--- src/rtl/defines.sv ---
`ifndef BOOTROM_LOADER_DEFINES_SV
`define BOOTROM_LOADER_DEFINES_SV

// Instruction bus range, used as [`InstBus]
`define InstBus 31:0

// Boot loader framing: length field bytes and bytes per instruction word
`define BootLdLenBytes  4
`define BootLdWordBytes 4

`endif

--- src/rtl/bootrom_loader_pkg.sv ---
// Shared constants and helpers for the boot ROM loader.
// Pure declarations, no logic, no latency.
// No flow control of its own.
`include "defines.sv"

package bootrom_loader_pkg;

   localparam int LEN_BYTES  = `BootLdLenBytes;
   localparam int WORD_BYTES = `BootLdWordBytes;

   typedef logic [7:0] byte_t;

   // Bits needed to represent value (value=15 -> 4, value=65535 -> 16)
   function automatic int clogb2(input int value);
      int v;
      int r;
      v = value;
      r = 0;
      while (v > 0) begin
         v = v >> 1;
         r = r + 1;
      end
      if (r == 0) r = 1;
      return r;
   endfunction

   // Running checksum is a plain byte sum, wrapping mod 256
   function automatic byte_t csum_add(input byte_t acc, input byte_t b);
      return acc + b;
   endfunction

endpackage

--- src/rtl/bootrom_loader_pack.sv ---
// Little-endian byte-to-word packer shared by the length and data fields.
// word_vld/word_dat are combinational in the cycle the 4th byte is accepted.
// No backpressure: in_vld must only pulse on an accepted byte.
`include "defines.sv"

module bootrom_loader_pack
   import bootrom_loader_pkg::*;
(
   input  logic            clk,
   input  logic            rst_n,
   input  logic            clear,
   input  logic            in_vld,
   input  logic [7:0]      in_dat,
   output logic            word_vld,
   output logic [`InstBus] word_dat
);

   logic [1:0]  cnt;
   logic [23:0] sh;

   // Completed word = current byte on top of the three earlier bytes
   assign word_vld = in_vld && (cnt == 2'(WORD_BYTES - 1));
   assign word_dat = {in_dat, sh};

   // Shift each accepted byte in from the top so the first byte ends at bits 7:0
   always_ff @(posedge clk or negedge rst_n) begin
      if (!rst_n) begin
         cnt <= 2'd0;
         sh  <= 24'd0;
      end else if (clear) begin
         cnt <= 2'd0;
         sh  <= 24'd0;
      end else if (in_vld) begin
         cnt <= cnt + 2'd1;
         sh  <= {in_dat, sh[23:8]};
      end
   end

endmodule

--- src/rtl/bootrom_loader.sv ---
// Boot ROM writer: length word, data words, checksum byte from a byte stream.
// 4 cycles per word accepted plus 1 write cycle; wen/waddr/wdata registered.
// rx_ready decoded from state only; rx_valid gaps simply stall, nothing times out.
`include "defines.sv"

module bootrom_loader
   import bootrom_loader_pkg::*;
#(
   parameter int RAM_DEPTH = 65536,
   localparam int AW = clogb2(RAM_DEPTH - 1)
)(
   input  logic            clk,
   input  logic            rst_n,
   input  logic            start,
   input  logic [7:0]      rx_data,
   input  logic            rx_valid,
   output logic            rx_ready,
   output logic            wen,
   output logic [AW-1:0]   waddr,
   output logic [`InstBus] wdata,
   output logic            busy,
   output logic            hold,
   output logic            done,
   output logic            err
);

   localparam logic [2:0] IDLE  = 3'd0;
   localparam logic [2:0] LEN   = 3'd1;
   localparam logic [2:0] DATA  = 3'd2;
   localparam logic [2:0] WRITE = 3'd3;
   localparam logic [2:0] CHK   = 3'd4;
   localparam logic [2:0] DONE  = 3'd5;

   localparam logic [31:0] DEPTH32 = 32'(RAM_DEPTH);

   logic [2:0]      state;
   logic [31:0]     nwords;
   byte_t           csum;
   logic            acc;
   logic            start_ok;
   logic            pk_vld;
   logic [`InstBus] pk_word;

   assign rx_ready = (state == LEN) || (state == DATA) || (state == CHK);
   assign acc      = rx_valid && rx_ready;
   assign start_ok = start && ((state == IDLE) || (state == DONE));
   assign hold     = busy;

   bootrom_loader_pack u_pack (
      .clk      (clk),
      .rst_n    (rst_n),
      .clear    (start_ok),
      .in_vld   (acc && (state != CHK)),
      .in_dat   (rx_data),
      .word_vld (pk_vld),
      .word_dat (pk_word)
   );

   // Load sequencer: framing, write strobes, address/word counting and status
   always_ff @(posedge clk or negedge rst_n) begin
      if (!rst_n) begin
         state  <= IDLE;
         wen    <= 1'b0;
         waddr  <= '0;
         wdata  <= '0;
         busy   <= 1'b0;
         done   <= 1'b0;
         err    <= 1'b0;
         nwords <= 32'd0;
         csum   <= 8'd0;
      end else begin
         wen <= 1'b0;
         case (state)
            IDLE, DONE: begin
               if (start) begin
                  state <= LEN;
                  done  <= 1'b0;
                  err   <= 1'b0;
                  waddr <= '0;
                  csum  <= 8'd0;
                  busy  <= 1'b1;
               end
            end
            LEN: begin
               if (pk_vld) begin
                  nwords <= pk_word;
                  if (pk_word == 32'd0) begin
                     state <= CHK;
                  end else if (pk_word > DEPTH32) begin
                     // Oversize: abort without consuming a checksum byte
                     err   <= 1'b1;
                     done  <= 1'b1;
                     busy  <= 1'b0;
                     state <= DONE;
                  end else begin
                     state <= DATA;
                  end
               end
            end
            DATA: begin
               if (acc) csum <= csum_add(csum, rx_data);
               if (pk_vld) begin
                  wdata <= pk_word;
                  wen   <= 1'b1;
                  state <= WRITE;
               end
            end
            WRITE: begin
               // Address wraps mod 2^AW; the wrapped value is never written
               waddr  <= waddr + 1'b1;
               nwords <= nwords - 32'd1;
               state  <= (nwords == 32'd1) ? CHK : DATA;
            end
            CHK: begin
               if (acc) begin
                  err   <= (rx_data != csum);
                  done  <= 1'b1;
                  busy  <= 1'b0;
                  state <= DONE;
               end
            end
            default: state <= IDLE;
         endcase
      end
   end

endmodule

--- config.mk ---
export PLATFORM = ihp-sg13g2
export DESIGN_NAME = bootrom_loader
export DESIGN_NICKNAME = d
export VERILOG_FILES = /design/src/rtl/bootrom_loader_pkg.sv /design/src/rtl/bootrom_loader_pack.sv /design/src/rtl/bootrom_loader.sv
export VERILOG_INCLUDE_DIRS = /design/src /design/src/rtl
export SDC_FILE = /design/constraint.sdc
export NUM_CORES = 1
export LEC_CHECK = 0
export ABC_CLOCK_PERIOD_IN_PS = 1820
export BUFFER_PORTS_ARGS = -buffer_cell sg13g2_buf_2
export CORE_MARGIN = 24
export CORE_UTILIZATION = 59
export CTS_CLUSTER_SIZE = 4
export DETAILED_ROUTE_END_ITERATION = 7
export GPL_TIMING_DRIVEN = 0
export PLACE_DENSITY = 0.83
export SYNTH_ARGS = -nofsm -noshare
export SYNTH_HDL_FRONTEND = slang
export SYNTH_SLANG_ARGS = --single-unit
--- constraint.sdc ---
create_clock -name clk -period 1.82 [get_ports clk]
set_input_delay 0.273 -clock clk [delete_from_list [all_inputs] [get_ports clk]]
set_output_delay 0.273 -clock clk [all_outputs]
set_load 0.03 [all_outputs]
---- Word level (Yosys, flattened, before mapping) ----
Index checks and enable logic that the tools add are counted.
cells by class
  add/sub/neg operators ................... 4
  $lt $le $gt $ge ......................... 1
  equal/unequal tests ..................... 16
  mux-type cells .......................... 35
  reductions and logical operators ........ 21
operators by type and width
  operator                                                                 number
  32-bit one-hot mux with 2 select lines                                   1
  24-bit 2-to-1 mux                                                        2
  32-bit by 1-bit == test with 1-bit output (second input constant)        1
  32-bit by 17-bit > comparator with 1-bit output (second input constant)  1
  32-bit zero test                                                         1
  32-bit 2-to-1 mux                                                        1
  16-bit one-hot mux with 2 select lines                                   1
  32-bit by 1-bit subtractor with 32-bit output (second input constant)    1
  3-bit 2-to-1 mux                                                         7
  16-bit by 1-bit adder with 16-bit output (second input constant)         1
  16-bit 2-to-1 mux                                                        1
  8-bit 2-to-1 mux                                                         2
  8-bit one-hot mux with 2 select lines                                    1
  3-bit one-hot mux with 5 select lines                                    1
  1-bit 2-to-1 mux                                                         13
  2-bit != test (second input constant)                                    6
  1-bit one-hot mux with 3 select lines                                    3
  8-bit adder                                                              1
  8-bit != test                                                            1
  2-bit nonzero test                                                       4
  3-bit by 2-bit == test with 1-bit output (second input constant)         2
  3-bit == test (second input constant)                                    2
  2-bit AND reduction                                                      3
  6-bit AND reduction                                                      1
  other kinds (13)                                                         19
word-level totals
  flip-flop bits (word level) ............. 121
  bits of input ports ..................... 12
  output and inout bits ................... 54
  logic and storage cells ................. 88

---- Depth between registers and ports, before layout ----
Gate-level depths: netlist (run 1).
  word-level depth ........................ 8
  gate-level depth with buffers ........... 11
  depth with buffers taken out ............ 7

---- Modules after synthesis ----
A second synthesis (run 1) with hierarchy kept.
unflattened totals
  cells, all modules ...................... 754
  area, all modules ....................... 12,261.1 um2
modules (own cells, without submodules)
  module               instances  cells an instance  area an instance (um2)  seq. area each (um2)
  bootrom_loader       1          632                9,837.1                 4,653.9
  bootrom_loader_pack  1          122                2,424.0                 1,273.7

---- Worst setup path after synthesis (run 1) ----
OpenSTA, ideal clock, no wires.
  path type ............................... register -> register
  from .................................... reg waddr[0]
  to ...................................... reg waddr[15]
  data arrival time ....................... 1.616 ns
  data required time ...................... 1.701 ns
  setup slack ............................. 0.085 ns
  cell stages (with the launch flop) ...... 12
  buffers on the path ..................... 4
  path through ............................ dfrbpq_1 > buf_8 > and4_1 > buf_8 > and4_1 > buf_8 > and4_1 > buf_8 > and3_2 > nand3_1 > a21o_1 > a21o_1
on the way
  word-level cells in the longest chain between the ends .. 2
RTL lines
  element                                   line                   source
  start, declared                           bootrom_loader.sv:19   output logic [AW-1:0] waddr,
  start signal, assigned                    bootrom_loader.sv:110  waddr <= waddr + 1'b1;
  16-bit by 1-bit adder with 16-bit output  bootrom_loader.sv:110
  16-bit one-hot mux with 2 select lines    bootrom_loader.sv:73   case (state)
No other way between the ends.
A chain may end at the register's enable or synchronous reset.

---- Worst setup path in the final report (run 1) ----
  from .................................... reg state[2]
  to ...................................... reg nwords[31]
on the way
  word-level cells in the longest chain between the ends .. 8
  elaborated cells between the ends (all ways) .. 14
  those cells by class .................... 6 x eq/ne; 1 x mux; 7 x reduce/logical
RTL lines
  element                                                                                                      line                                        source
  start, declared                                                                                              bootrom_loader.sv:36                        logic [2:0] state;
  start signal, assigned                                                                                       bootrom_loader.sv:112                       state <= (nwords == 32'd1) ? CHK : DATA;
  3-bit by 1-bit == test with 1-bit output / 3-bit by 2-bit == test with 1-bit output (equally long branches)  bootrom_loader.sv:44, bootrom_loader.sv:73
  1-bit logical OR (2 in series)                                                                               bootrom_loader.sv:44                        assign rx_ready = (state == LEN) || (state == DATA) || (state == CHK);
  1-bit logical AND                                                                                            bootrom_loader.sv:45                        assign acc = rx_valid && rx_ready;
  1-bit logical AND                                                                                            bootrom_loader.sv:53                        .in_vld (acc && (state != CHK)),
  1-bit logical AND                                                                                            bootrom_loader_pack.sv:22                   assign word_vld = in_vld && (cnt == 2'(WORD_BYTES - 1));
  2-bit != test (no source line)                                                                               n/a
  2-bit AND reduction (no source line)                                                                         n/a
  end signal, assigned                                                                                         bootrom_loader.sv:86                        nwords <= pk_word;
  end signal, assigned                                                                                         bootrom_loader.sv:111                       nwords <= nwords - 32'd1;
  end, declared                                                                                                bootrom_loader.sv:37                        logic [31:0] nwords;
Several ways; a longest one is shown, not always the timed one.

==> flow_summary.json, run 1 <==
{
  "grtUsageTotal_pct": 10.2,
  "hold_viol_final": 0,
  "cap_viol_max_count": 0,
  "metal4_length_microns": 1870,
  "grt_pass1_vias": 5694,
  "drt-initial-drc-count": 450,
  "wl_metal3_microns": 10900,
  "n_antenna_cell": 0,
  "final_common_cell": "dfrbpq_1",
  "synth_top_area_share_pct": 52.7,
  "cts_tree": "done",
  "cts_buffer_depth": 3,
  "setup_viol": 0,
  "drcViolationCount": 0,
  "synth_nets": 683,
  "rsz0062_at_grt": "false",
  "yosysTopAreaCell": "dfrbpq_1",
  "clock-sinks": 121,
  "fin_nets": 846,
  "die_w_microns": 186,
  "fin_area_sq_um": 13100,
  "finish.utilization_pct": 71.9,
  "crit_arrival_ns": 2.02,
  "dieArea_sq_um": 34600,
  "synthTopCellsByArea": "dfrbpq_1, nand2_1, o21ai_1",
  "vias": 5790,
  "numCtsBuffers": 49,
  "fp-row-count": 35,
  "p_leak_nw": 412,
  "fp.dieH_microns": 186,
  "layout_setup_ws_ns": 0.0844,
  "pin_count": 66,
  "dpl_cell_area_sq_um": 12100,
  "max_freq_mhz": 576,
  "maxSlewHeadroom_pct": 87.5,
  "fillers": 787,
  "skew_ns": 0.00883,
  "cp_data_required_time_ns": 2.11,
  "htree_levels": 5,
  "dr.pass1.iters": 5,
  "min_path_type": "input port to flip-flop",
  "violations": "max-fanout violations",
  "area_delta_synth_final_pct": 16.5,
  "synth_flop_cell": "dfrbpq_1",
  "status": "finished, violations left",
  "power_density_nw_per_um2": 646,
  "pre_cts_ws_ns": -0.185,
  "cp-start-kind": "flip-flop",
  "wl_metal2_microns": 13000,
  "clockRootBuffer": "buf_4",
  "dp_hpwl_microns": 19600,
  "critical_path_class": "flip-flop to flip-flop",
  "drive_above_1_share_pct": 17.4,
  "overflow": 0,
  "wire_per_inst_microns": 30.8,
  "netlist_area_sq_um": 11200,
  "crit_path_max_fanout": 8,
  "tap_cells": 0,
  "ant_nets": 0,
  "final-seq-area_sq_um": 5930,
  "final_cell_mix": "dfrbpq_1, nand2_1, buf_2",
  "grt_max_degree": 17,
  "syn_inst": 671,
  "drt_wl_total_microns": 25800,
  "antenna_found_initial": 0,
  "core_area_sq_um": 18200,
  "slew_viol_final": 0,
  "synth.avg_cell_area_sq_um": 16.8,
  "portBuffers": 59,
  "peakVddDrop_uv": 7400,
  "multiInputGateArea_sq_um": 4760,
  "clock_latency_ns": 0.43,
  "power.total_mw": 8.47,
  "yosys.cell_types.count": 33,
  "finalCritPeriodShare_pct": 95.4,
  "grt_pass1_wl_microns": 40100,
  "drv_fanout": 1,
  "fin_crit_ns": 1.74,
  "yosysWarningCount": 1,
  "viasPerCell": 6.90,
  "tightestPinTransition_ns": 0.314,
  "finalWeightedCongestion": 0.481,
  "synth-seq-area-share_pct": 52.7,
  "ys_seq_elements": 121,
  "initial_core_util_pct": 61.7,
  "path_clk_slew_ns": 0.04,
  "crit_path_end_kind": "flip-flop"
}
layout make-up:
cell class | count | area share [%]
Sequential cell | 121 | 45.2
Clock inverter | 7 | 0.291
Buffer | 47 | 3.34
Timing Repair Buffer | 112 | 7.26
Clock buffer | 49 | 6.54
Inverter | 24 | 0.997
Multi-Input combinational cell | 479 | 36.3
cell usage after synthesis, types with 6 or more instances:
master / instances
nor3_1: 14
nor4_1: 13
a22oi_1: 12
buf_1: 32
a21oi_1: 55
nand3b_1: 8
buf_2: 9
nand2b_1: 8
nand3_1: 34
a221oi_1: 7
nand4_1: 8
nor2b_1: 6
xnor2_1: 9
and2_1: 11
nand2_1: 95
inv_1: 24
mux2_1: 33
dfrbpq_1: 121
or2_1: 10
nor2_1: 51
a21o_1: 10
o21ai_1: 68
power breakdown:
| group | switching [mW] | internal, mW | total (mW) |
|---|---|---|---|
| clock network | 0.819 | 1.31 | 2.13 |
| logic | 0.914 | 0.608 | 1.52 |
| registers | 0.411 | 4.40 | 4.81 |
cell families after synthesis:
| family | share of synthesized area [%] |
|---|---|
| and+or+nand+nor | 22.0 |
| AOI/OAI and AO/OA | 13.1 |
| DFF | 52.7 |
| buffers and inverters | 5.05 |
| muxes | 5.33 |
| xor gates and xnor gates | 1.81 |
what timing repair did:
item | 4_1_cts | 5_1_grt
gates cloned | 0 | 0
gates resized for setup | 8 | 9
hold endpoints to repair | 0 | 0
hold buffers | 0 | 0
endpoints found under the setup margin | 33 | 50
pin swaps | 0 | 0
setup buffers | 0 | 2
through the flow:
stage	TNS [ns]	instances	hold slack (ns)
finish	0	839	0.0732
global route	0	839	0.0622
detailed placement	-2.00	781	0.280
floorplan	0	671	0.263
global placement	-14.18	730	0.275
CTS	0	837	0.0605
critical path, stage by stage (launching register included):
cell and delay, ns:
dfrbpq_1 0.17, buf_2 0.08, buf_2 0.12, nand3b_1 0.17
buf_1 0.11, buf_1 0.15, or2_1 0.17, or2_1 0.17
or2_1 0.16, nor2_1 0.12, a22oi_1 0.09, o21ai_1 0.06
flip-flops by register name, indices dropped and copies added, names as in the netlist:
signal	count
nwords	32
err	1
wen	1
waddr	16
busy	1
csum	8
done	1
u_pack.sh	24
state	3
u_pack.cnt	2
wdata	32
metal layers:
layer / share of wire [%] / global-route usage [%]
Metal2: 50 / 26.4
Metal3: 42 / 15.0
Metal4: 7.2 / 0.627
Metal5: 0.21 / 0
path summary, 6_finish.rpt:
path                                        from                         to  slack (ns)  cells after the start
setup / recovery            state[2]$_DFFE_PN0P_     nwords[31]$_DFFE_PN0P_        0.08                     11
hold / removal                        rx_data[2]  u_pack.sh[18]$_DFFE_PN0P_        0.07                      3
setup reg to reg            state[2]$_DFFE_PN0P_     nwords[31]$_DFFE_PN0P_        0.08                     11
hold reg to reg            wdata[31]$_DFFE_PN0P_      wdata[31]$_DFFE_PN0P_        0.29                      2
max in group asynchronous                  rst_n      wdata[29]$_DFFE_PN0P_        0.69                      5
min in group asynchronous                  rst_n     nwords[29]$_DFFE_PN0P_        0.24                      2
Power figures use the tool's default switching activity.
==> run 2: changes to the inputs <==
--- a/config.mk
+++ b/config.mk
@@ -6,14 +6,14 @@
 export SDC_FILE = /design/constraint.sdc
 export NUM_CORES = 1
 export LEC_CHECK = 0
-export ABC_CLOCK_PERIOD_IN_PS = 1820
+export ABC_CLOCK_PERIOD_IN_PS = 1850
 export BUFFER_PORTS_ARGS = -buffer_cell sg13g2_buf_2
 export CORE_MARGIN = 24
-export CORE_UTILIZATION = 59
+export CORE_UTILIZATION = 45
 export CTS_CLUSTER_SIZE = 4
 export DETAILED_ROUTE_END_ITERATION = 7
 export GPL_TIMING_DRIVEN = 0
-export PLACE_DENSITY = 0.83
+export PLACE_DENSITY = 0.66
 export SYNTH_ARGS = -nofsm -noshare
 export SYNTH_HDL_FRONTEND = slang
 export SYNTH_SLANG_ARGS = --single-unit
==> constraint.sdc (replaced) <==
create_clock -name clk -period 1.85 [get_ports clk]
set_input_delay 0.2775 -clock clk [delete_from_list [all_inputs] [get_ports clk]]
set_output_delay 0.2775 -clock clk [all_outputs]
set_load 0.03 [all_outputs]
==> run 2 against run 1 <==
  * The flow still finishes with violations (max-fanout violations)
  * Sequential share of layout area shrank 2.1 points
  * Non-clock buffer count is the same
  * Register-to-register slack gained 0.02 ns
  * Design area grew 4.9%
  * First-iteration DRC count shrank 34%
  * Critical path type unchanged
  * Critical endpoint is now wdata[8]$_DFFE_PN0P_
  * Highest routed layer is now Metal4
==> flow_summary.json, run 2 (synthesis results as in run 1) <==
{
  "status": "finished, violations left",
  "violations": "max-fanout violations",
  "drt-initial-drc-count": 296,
  "hold_viol_final": 0,
  "initial_core_util_pct": 45.9,
  "fin_nets": 846,
  "drive_above_1_share_pct": 17.0,
  "core_area_sq_um": 24500,
  "grt_pass1_vias": 5737,
  "dieArea_sq_um": 42500,
  "crit_arrival_ns": 2.00,
  "timing.rr.start": "state[2]$_DFFE_PN0P_",
  "timing.hold.ws_ns": 0.120,
  "tap_cells": 0,
  "max_freq_mhz": 572,
  "cp-start-kind": "flip-flop",
  "p_leak_nw": 768,
  "r2r_cells": 11,
  "cts_tree": "done",
  "dp_hpwl_microns": 19400,
  "crit_path_end_kind": "flip-flop",
  "path_clk_slew_ns": 0.02,
  "fin_area_sq_um": 13700,
  "ant_nets": 0,
  "clockRootBuffer": "buf_8",
  "final_cell_mix": "dfrbpq_1, nand2_1, buf_1",
  "skew_ns": 0.0114,
  "dr.pass1.iters": 5,
  "top_layer_used": "Metal4",
  "fp.dieH_microns": 206,
  "htree_levels": 5,
  "peakVddDrop_uv": 6100,
  "drt_wl_total_microns": 25600,
  "vias": 5680,
  "area_delta_synth_final_pct": 22.2,
  "drcViolationCount": 0,
  "clock_latency_ns": 0.37,
  "final_common_cell": "dfrbpq_1",
  "metal4_length_microns": 993,
  "drv_fanout": 1,
  "min_path_type": "input port to flip-flop",
  "overflow": 0,
  "fp-row-count": 41,
  "finalCritPeriodShare_pct": 94.5,
  "critical_path_class": "flip-flop to flip-flop",
  "wire_per_inst_microns": 30.5,
  "wl_metal3_microns": 11400,
  "dpl_cell_area_sq_um": 12200,
  "cap_viol_max_count": 0,
  "grtUsageTotal_pct": 8.14,
  "finalWeightedCongestion": 0.506,
  "cts_buffer_depth": 3,
  "cp_data_required_time_ns": 2.10,
  "hold_depth": 3,
  "antenna_found_initial": 0,
  "min_from": "rx_data[2]",
  "clock-sinks": 121,
  "crit_path_max_fanout": 8,
  "grt_pass1_wl_microns": 39700,
  "viasPerCell": 6.77,
  "numCtsBuffers": 49,
  "setup_viol": 0,
  "maxSlewHeadroom_pct": 88.7,
  "worstHoldEndpoint": "u_pack.sh[18]$_DFFE_PN0P_",
  "grt_max_degree": 17,
  "die_w_microns": 206,
  "top_regs": "nwords x32, wdata x32, u_pack.sh x24",
  "slew_viol_final": 0,
  "r2r_slack_ns": 0.10,
  "power.total_mw": 9.80,
  "tightestPinTransition_ns": 0.284,
  "portBuffers": 59,
  "n_antenna_cell": 0,
  "power_density_nw_per_um2": 713,
  "pin_count": 66,
  "fin_crit_ns": 1.75,
  "reg2reg_to": "wdata[8]$_DFFE_PN0P_",
  "wl_metal2_microns": 13200
}
==> run 2: worst max-delay path by stage <==
stage,startpoint,end,cells past startpoint
finish,state[2]$_DFFE_PN0P_,wdata[8]$_DFFE_PN0P_,11
global route,state[2]$_DFFE_PN0P_,wdata[30]$_DFFE_PN0P_,12
CTS,state[2]$_DFFE_PN0P_,wdata[21]$_DFFE_PN0P_,11
detailed placement,state[2]$_DFFE_PN0P_,nwords[16]$_DFFE_PN0P_,11
global placement,rst_n,wdata[10]$_DFFE_PN0P_,1
floorplan,waddr[0]$_DFFE_PN0P_,waddr[15]$_DFFE_PN0P_,11
==> run 2: worst max-delay path, stage by stage, from the launching register on <==
cell and delay, ns:
dfrbpq_1 0.17, buf_2 0.08, buf_1 0.15, inv_1 0.12, and3_1 0.14, buf_2 0.12, nand3_1 0.10, or2_1 0.14
buf_1 0.14, buf_2 0.12, buf_1 0.18, mux2_1 0.17
==> run 2: power breakdown <==
group	total (mW)	switching, mW	internal [mW]
clock network	3.61	1.04	2.57
logic	1.44	0.866	0.576
registers	4.75	0.407	4.34
total	9.80	2.31	7.49
==> run 2: timing repair <==
action,4_1_cts,5_1_grt
gates resized for setup,3,11
endpoints found under the setup margin,15,46
pin swaps,1,0
setup buffers,0,1
hold buffers,0,0
==> run 2: stage by stage <==
step	std cells	utilization [%]	setup WS [ns]	TNS, ns
6_report	839	56.2	0.101	0
5_1_grt	839	56.2	-0.00721	-0.00721
4_1_cts	838	56.0	0.00241	0
3_5_place_dp	782	49.7	-0.0369	-0.220
3_3_place_gp	730	48.1	-0.190	-18.54
2_1_floorplan	671	-	0.115	0
==> run 2: area by class of cell <==
type | count | area, sq um
flip-flops and latches | 121 | 5930
inverters | 24 | 131
fillers | 1315 | 10700
repair buffers | 112 | 943
clock buffers | 49 | 1500
plain buffers | 47 | 441
clock inverters | 7 | 38.1
multi-input cells | 479 | 4760
==> run 2: layer usage <==
metal / vias up / global-route usage (%)
Metal3: 172 / 12.9
Metal5: - / 0
Metal4: 0 / 0.355
Metal2: 2728 / 20.1
Metal1: 2780 / -
==> run 3: changes to the inputs <==
--- a/config.mk
+++ b/config.mk
@@ -14,6 +14,7 @@
 export DETAILED_ROUTE_END_ITERATION = 7
 export GPL_TIMING_DRIVEN = 0
 export PLACE_DENSITY = 0.66
+export SETUP_SLACK_MARGIN = 0.3
 export SYNTH_ARGS = -nofsm -noshare
 export SYNTH_HDL_FRONTEND = slang
 export SYNTH_SLANG_ARGS = --single-unit
==> run 3 against run 2 <==
  * The run still ends with max-fanout violations unresolved
  * Hold slack improved by 0.0052 ns
  * Register-to-register slack improved by 0.16 ns
  * First-iteration DRC count up 10%
  * Clock skew is 0.0043 ns higher
  * Sequential cell count unchanged
  * Largest power group unchanged
  * Fmax increased by 10%
  * Clock power is essentially flat
  * Via count fell by 1.9%
  * Largest cell class unchanged
  * Core utilization increased by 1.5 points
  * Routed wire length decreased by 1.2%
  * Critical path depth unchanged
==> flow_summary.json, run 3 (synthesis results as in run 1) <==
{
  "n_antenna_cell": 0,
  "timing.hold.ws_ns": 0.125,
  "r2r_cells": 11,
  "reg2reg_to": "waddr[15]$_DFFE_PN0P_",
  "wl_metal3_microns": 11300,
  "final_cell_mix": "dfrbpq_1, nand2_1, buf_2",
  "p_comb_share_pct": 15.7,
  "skew_ns": 0.0158,
  "critical_path_class": "flip-flop to flip-flop",
  "cts_buffer_depth": 3,
  "max_freq_mhz": 630,
  "ant_nets": 0,
  "core_area_sq_um": 24500,
  "fp-row-count": 41,
  "dp_hpwl_microns": 18600,
  "overflow": 0,
  "crit_path_end_kind": "flip-flop",
  "tap_cells": 0,
  "vias": 5570,
  "dieArea_sq_um": 42500,
  "htree_levels": 5,
  "drive_above_1_share_pct": 21.4,
  "dr.pass1.iters": 4,
  "dpl_cell_area_sq_um": 12200,
  "peakVddDrop_uv": 11100,
  "cp-start-kind": "flip-flop",
  "power_density_nw_per_um2": 702,
  "pre_cts_ws_ns": 0.0101,
  "fin_area_sq_um": 14100,
  "hold_depth": 3,
  "finalWeightedCongestion": 0.517,
  "setup_viol": 0,
  "cap_viol_max_count": 0,
  "p_sw_mw": 2.32,
  "fin_tns_setup_ns": 0,
  "initial_core_util_pct": 45.9,
  "min_from": "rx_data[2]",
  "metal4_length_microns": 1140,
  "viasPerCell": 6.51,
  "slew_viol_final": 0,
  "crit_arrival_ns": 1.83,
  "clock-sinks": 121,
  "postCtsHoldBufs": 0,
  "crit_path_max_fanout": 2,
  "worstHoldEndpoint": "u_pack.sh[18]$_DFFE_PN0P_",
  "grt_pass1_wl_microns": 38700,
  "wl_metal2_microns": 12800,
  "fin_crit_ns": 1.59,
  "top_regs": "nwords x32, wdata x32, u_pack.sh x24",
  "power.internal_mw": 7.58,
  "hold_viol_final": 0,
  "clock_latency_ns": 0.37,
  "status": "finished, violations left",
  "power_frac_clock_pct": 36.4,
  "wire_per_inst_microns": 29.5,
  "final_common_cell": "dfrbpq_1",
  "maxSlewHeadroom_pct": 88.6,
  "portBuffers": 59,
  "fp.dieH_microns": 206,
  "finalCritPeriodShare_pct": 85.8,
  "grt_pass1_vias": 5515,
  "cp_data_required_time_ns": 2.09,
  "die_w_microns": 206,
  "antenna_found_initial": 0,
  "violations": "max-fanout violations",
  "layout_setup_ws_ns": 0.263,
  "drt_wl_total_microns": 25300,
  "min_path_type": "input port to flip-flop",
  "fin_nets": 863,
  "drt-initial-drc-count": 326,
  "final-seq-area_sq_um": 5940,
  "r2r_slack_ns": 0.26,
  "rsz0062_at_grt": "true",
  "path_clk_slew_ns": 0.02,
  "pwr-share-seq_pct": 48.0,
  "grt_max_degree": 17,
  "clockRootBuffer": "buf_8",
  "drv_fanout": 1,
  "power.total_mw": 9.90,
  "p_leak_nw": 746,
  "drcViolationCount": 0,
  "tightestPinTransition_ns": 0.285,
  "multiInputGateArea_sq_um": 4810,
  "pin_count": 66,
  "timing.rr.start": "waddr[0]$_DFFE_PN0P_",
  "fillers": 1309,
  "numCtsBuffers": 49,
  "area_delta_synth_final_pct": 25.5,
  "cts_tree": "done",
  "sw_frac_of_total_pct": 23.4,
  "grtUsageTotal_pct": 7.97
}
## run 3: cell types whose count changed in the layout (fill, tap and decap cells not counted), moves of 4 or more
cell | before | now
dfrbpq_1 | 121 | 116
buf_8 | 37 | 41
buf_1 | 76 | 69
nor2_2 | 2 | 6
nor2_1 | 49 | 45
dfrbpq_2 | 0 | 5
buf_2 | 75 | 81
buf_4 | 4 | 18
## run 3: layout make-up
type	instances	area share, %
timing repair buffer	129	8.59
buffer	47	3.36
clock inverter	7	0.270
clock buffer	49	10.7
sequential	121	42.1
inverter	24	0.939
multi-input combinational	479	34.1
## run 3: how the worst max path moves through the flow
stage,start,end
2_1_floorplan,waddr[0]$_DFFE_PN0P_,waddr[15]$_DFFE_PN0P_
3_3_place_gp,rst_n,wdata[6]$_DFFE_PN0P_
3_5_place_dp,state[2]$_DFFE_PN0P_,nwords[8]$_DFFE_PN0P_
4_1_cts,waddr[0]$_DFFE_PN0P_,waddr[15]$_DFFE_PN0P_
5_1_grt,waddr[0]$_DFFE_PN0P_,waddr[14]$_DFFE_PN0P_
6_report,waddr[0]$_DFFE_PN0P_,waddr[15]$_DFFE_PN0P_
## run 3: timing repair
item / in CTS / in global routing
setup buffers: 14 / 5
pin swaps: 11 / 9
gates resized for setup: 31 / 33
setup endpoints to repair: 96 / 91
## run 3: power by group through the flow
| stage | combinational (mW) | sequential, mW | clock [mW] |
|---|---|---|---|
| final | 1.55 | 4.75 | 3.60 |
| after global routing | 1.70 | 4.80 | 3.77 |
| after CTS | 1.45 | 4.74 | 3.62 |
| after detailed placement | 1.41 | 4.76 | 0 |
| after global placement | 1.31 | 4.76 | 0 |
| after floorplan | 0.951 | 4.64 | 0 |
## run 3: layer usage
metal	track usage (%)	part of all wire, %	vias up
Metal3	12.8	45	160
Metal4	0.334	4.5	2
Metal2	19.5	51	2601
Metal1	-	-	2807
Metal5	0	0.036	-
## run 3: stage by stage
stage	util [%]	std cells
final	57.6	856
after CTS	56.8	851
after global placement	48.2	730
after floorplan	-	671
after global routing	57.6	856
after detailed placement	49.7	781
## run 3: worst max-delay path, cell delays in order (launching register included)
cell and delay, ns:
dfrbpq_2 0.19, buf_8 0.07, and4_1 0.16, buf_8 0.08, and4_1 0.17, buf_8 0.08, and4_1 0.17, buf_8 0.08
and3_2 0.15, nand3_1 0.10, a21o_1 0.12, a21o_1 0.10
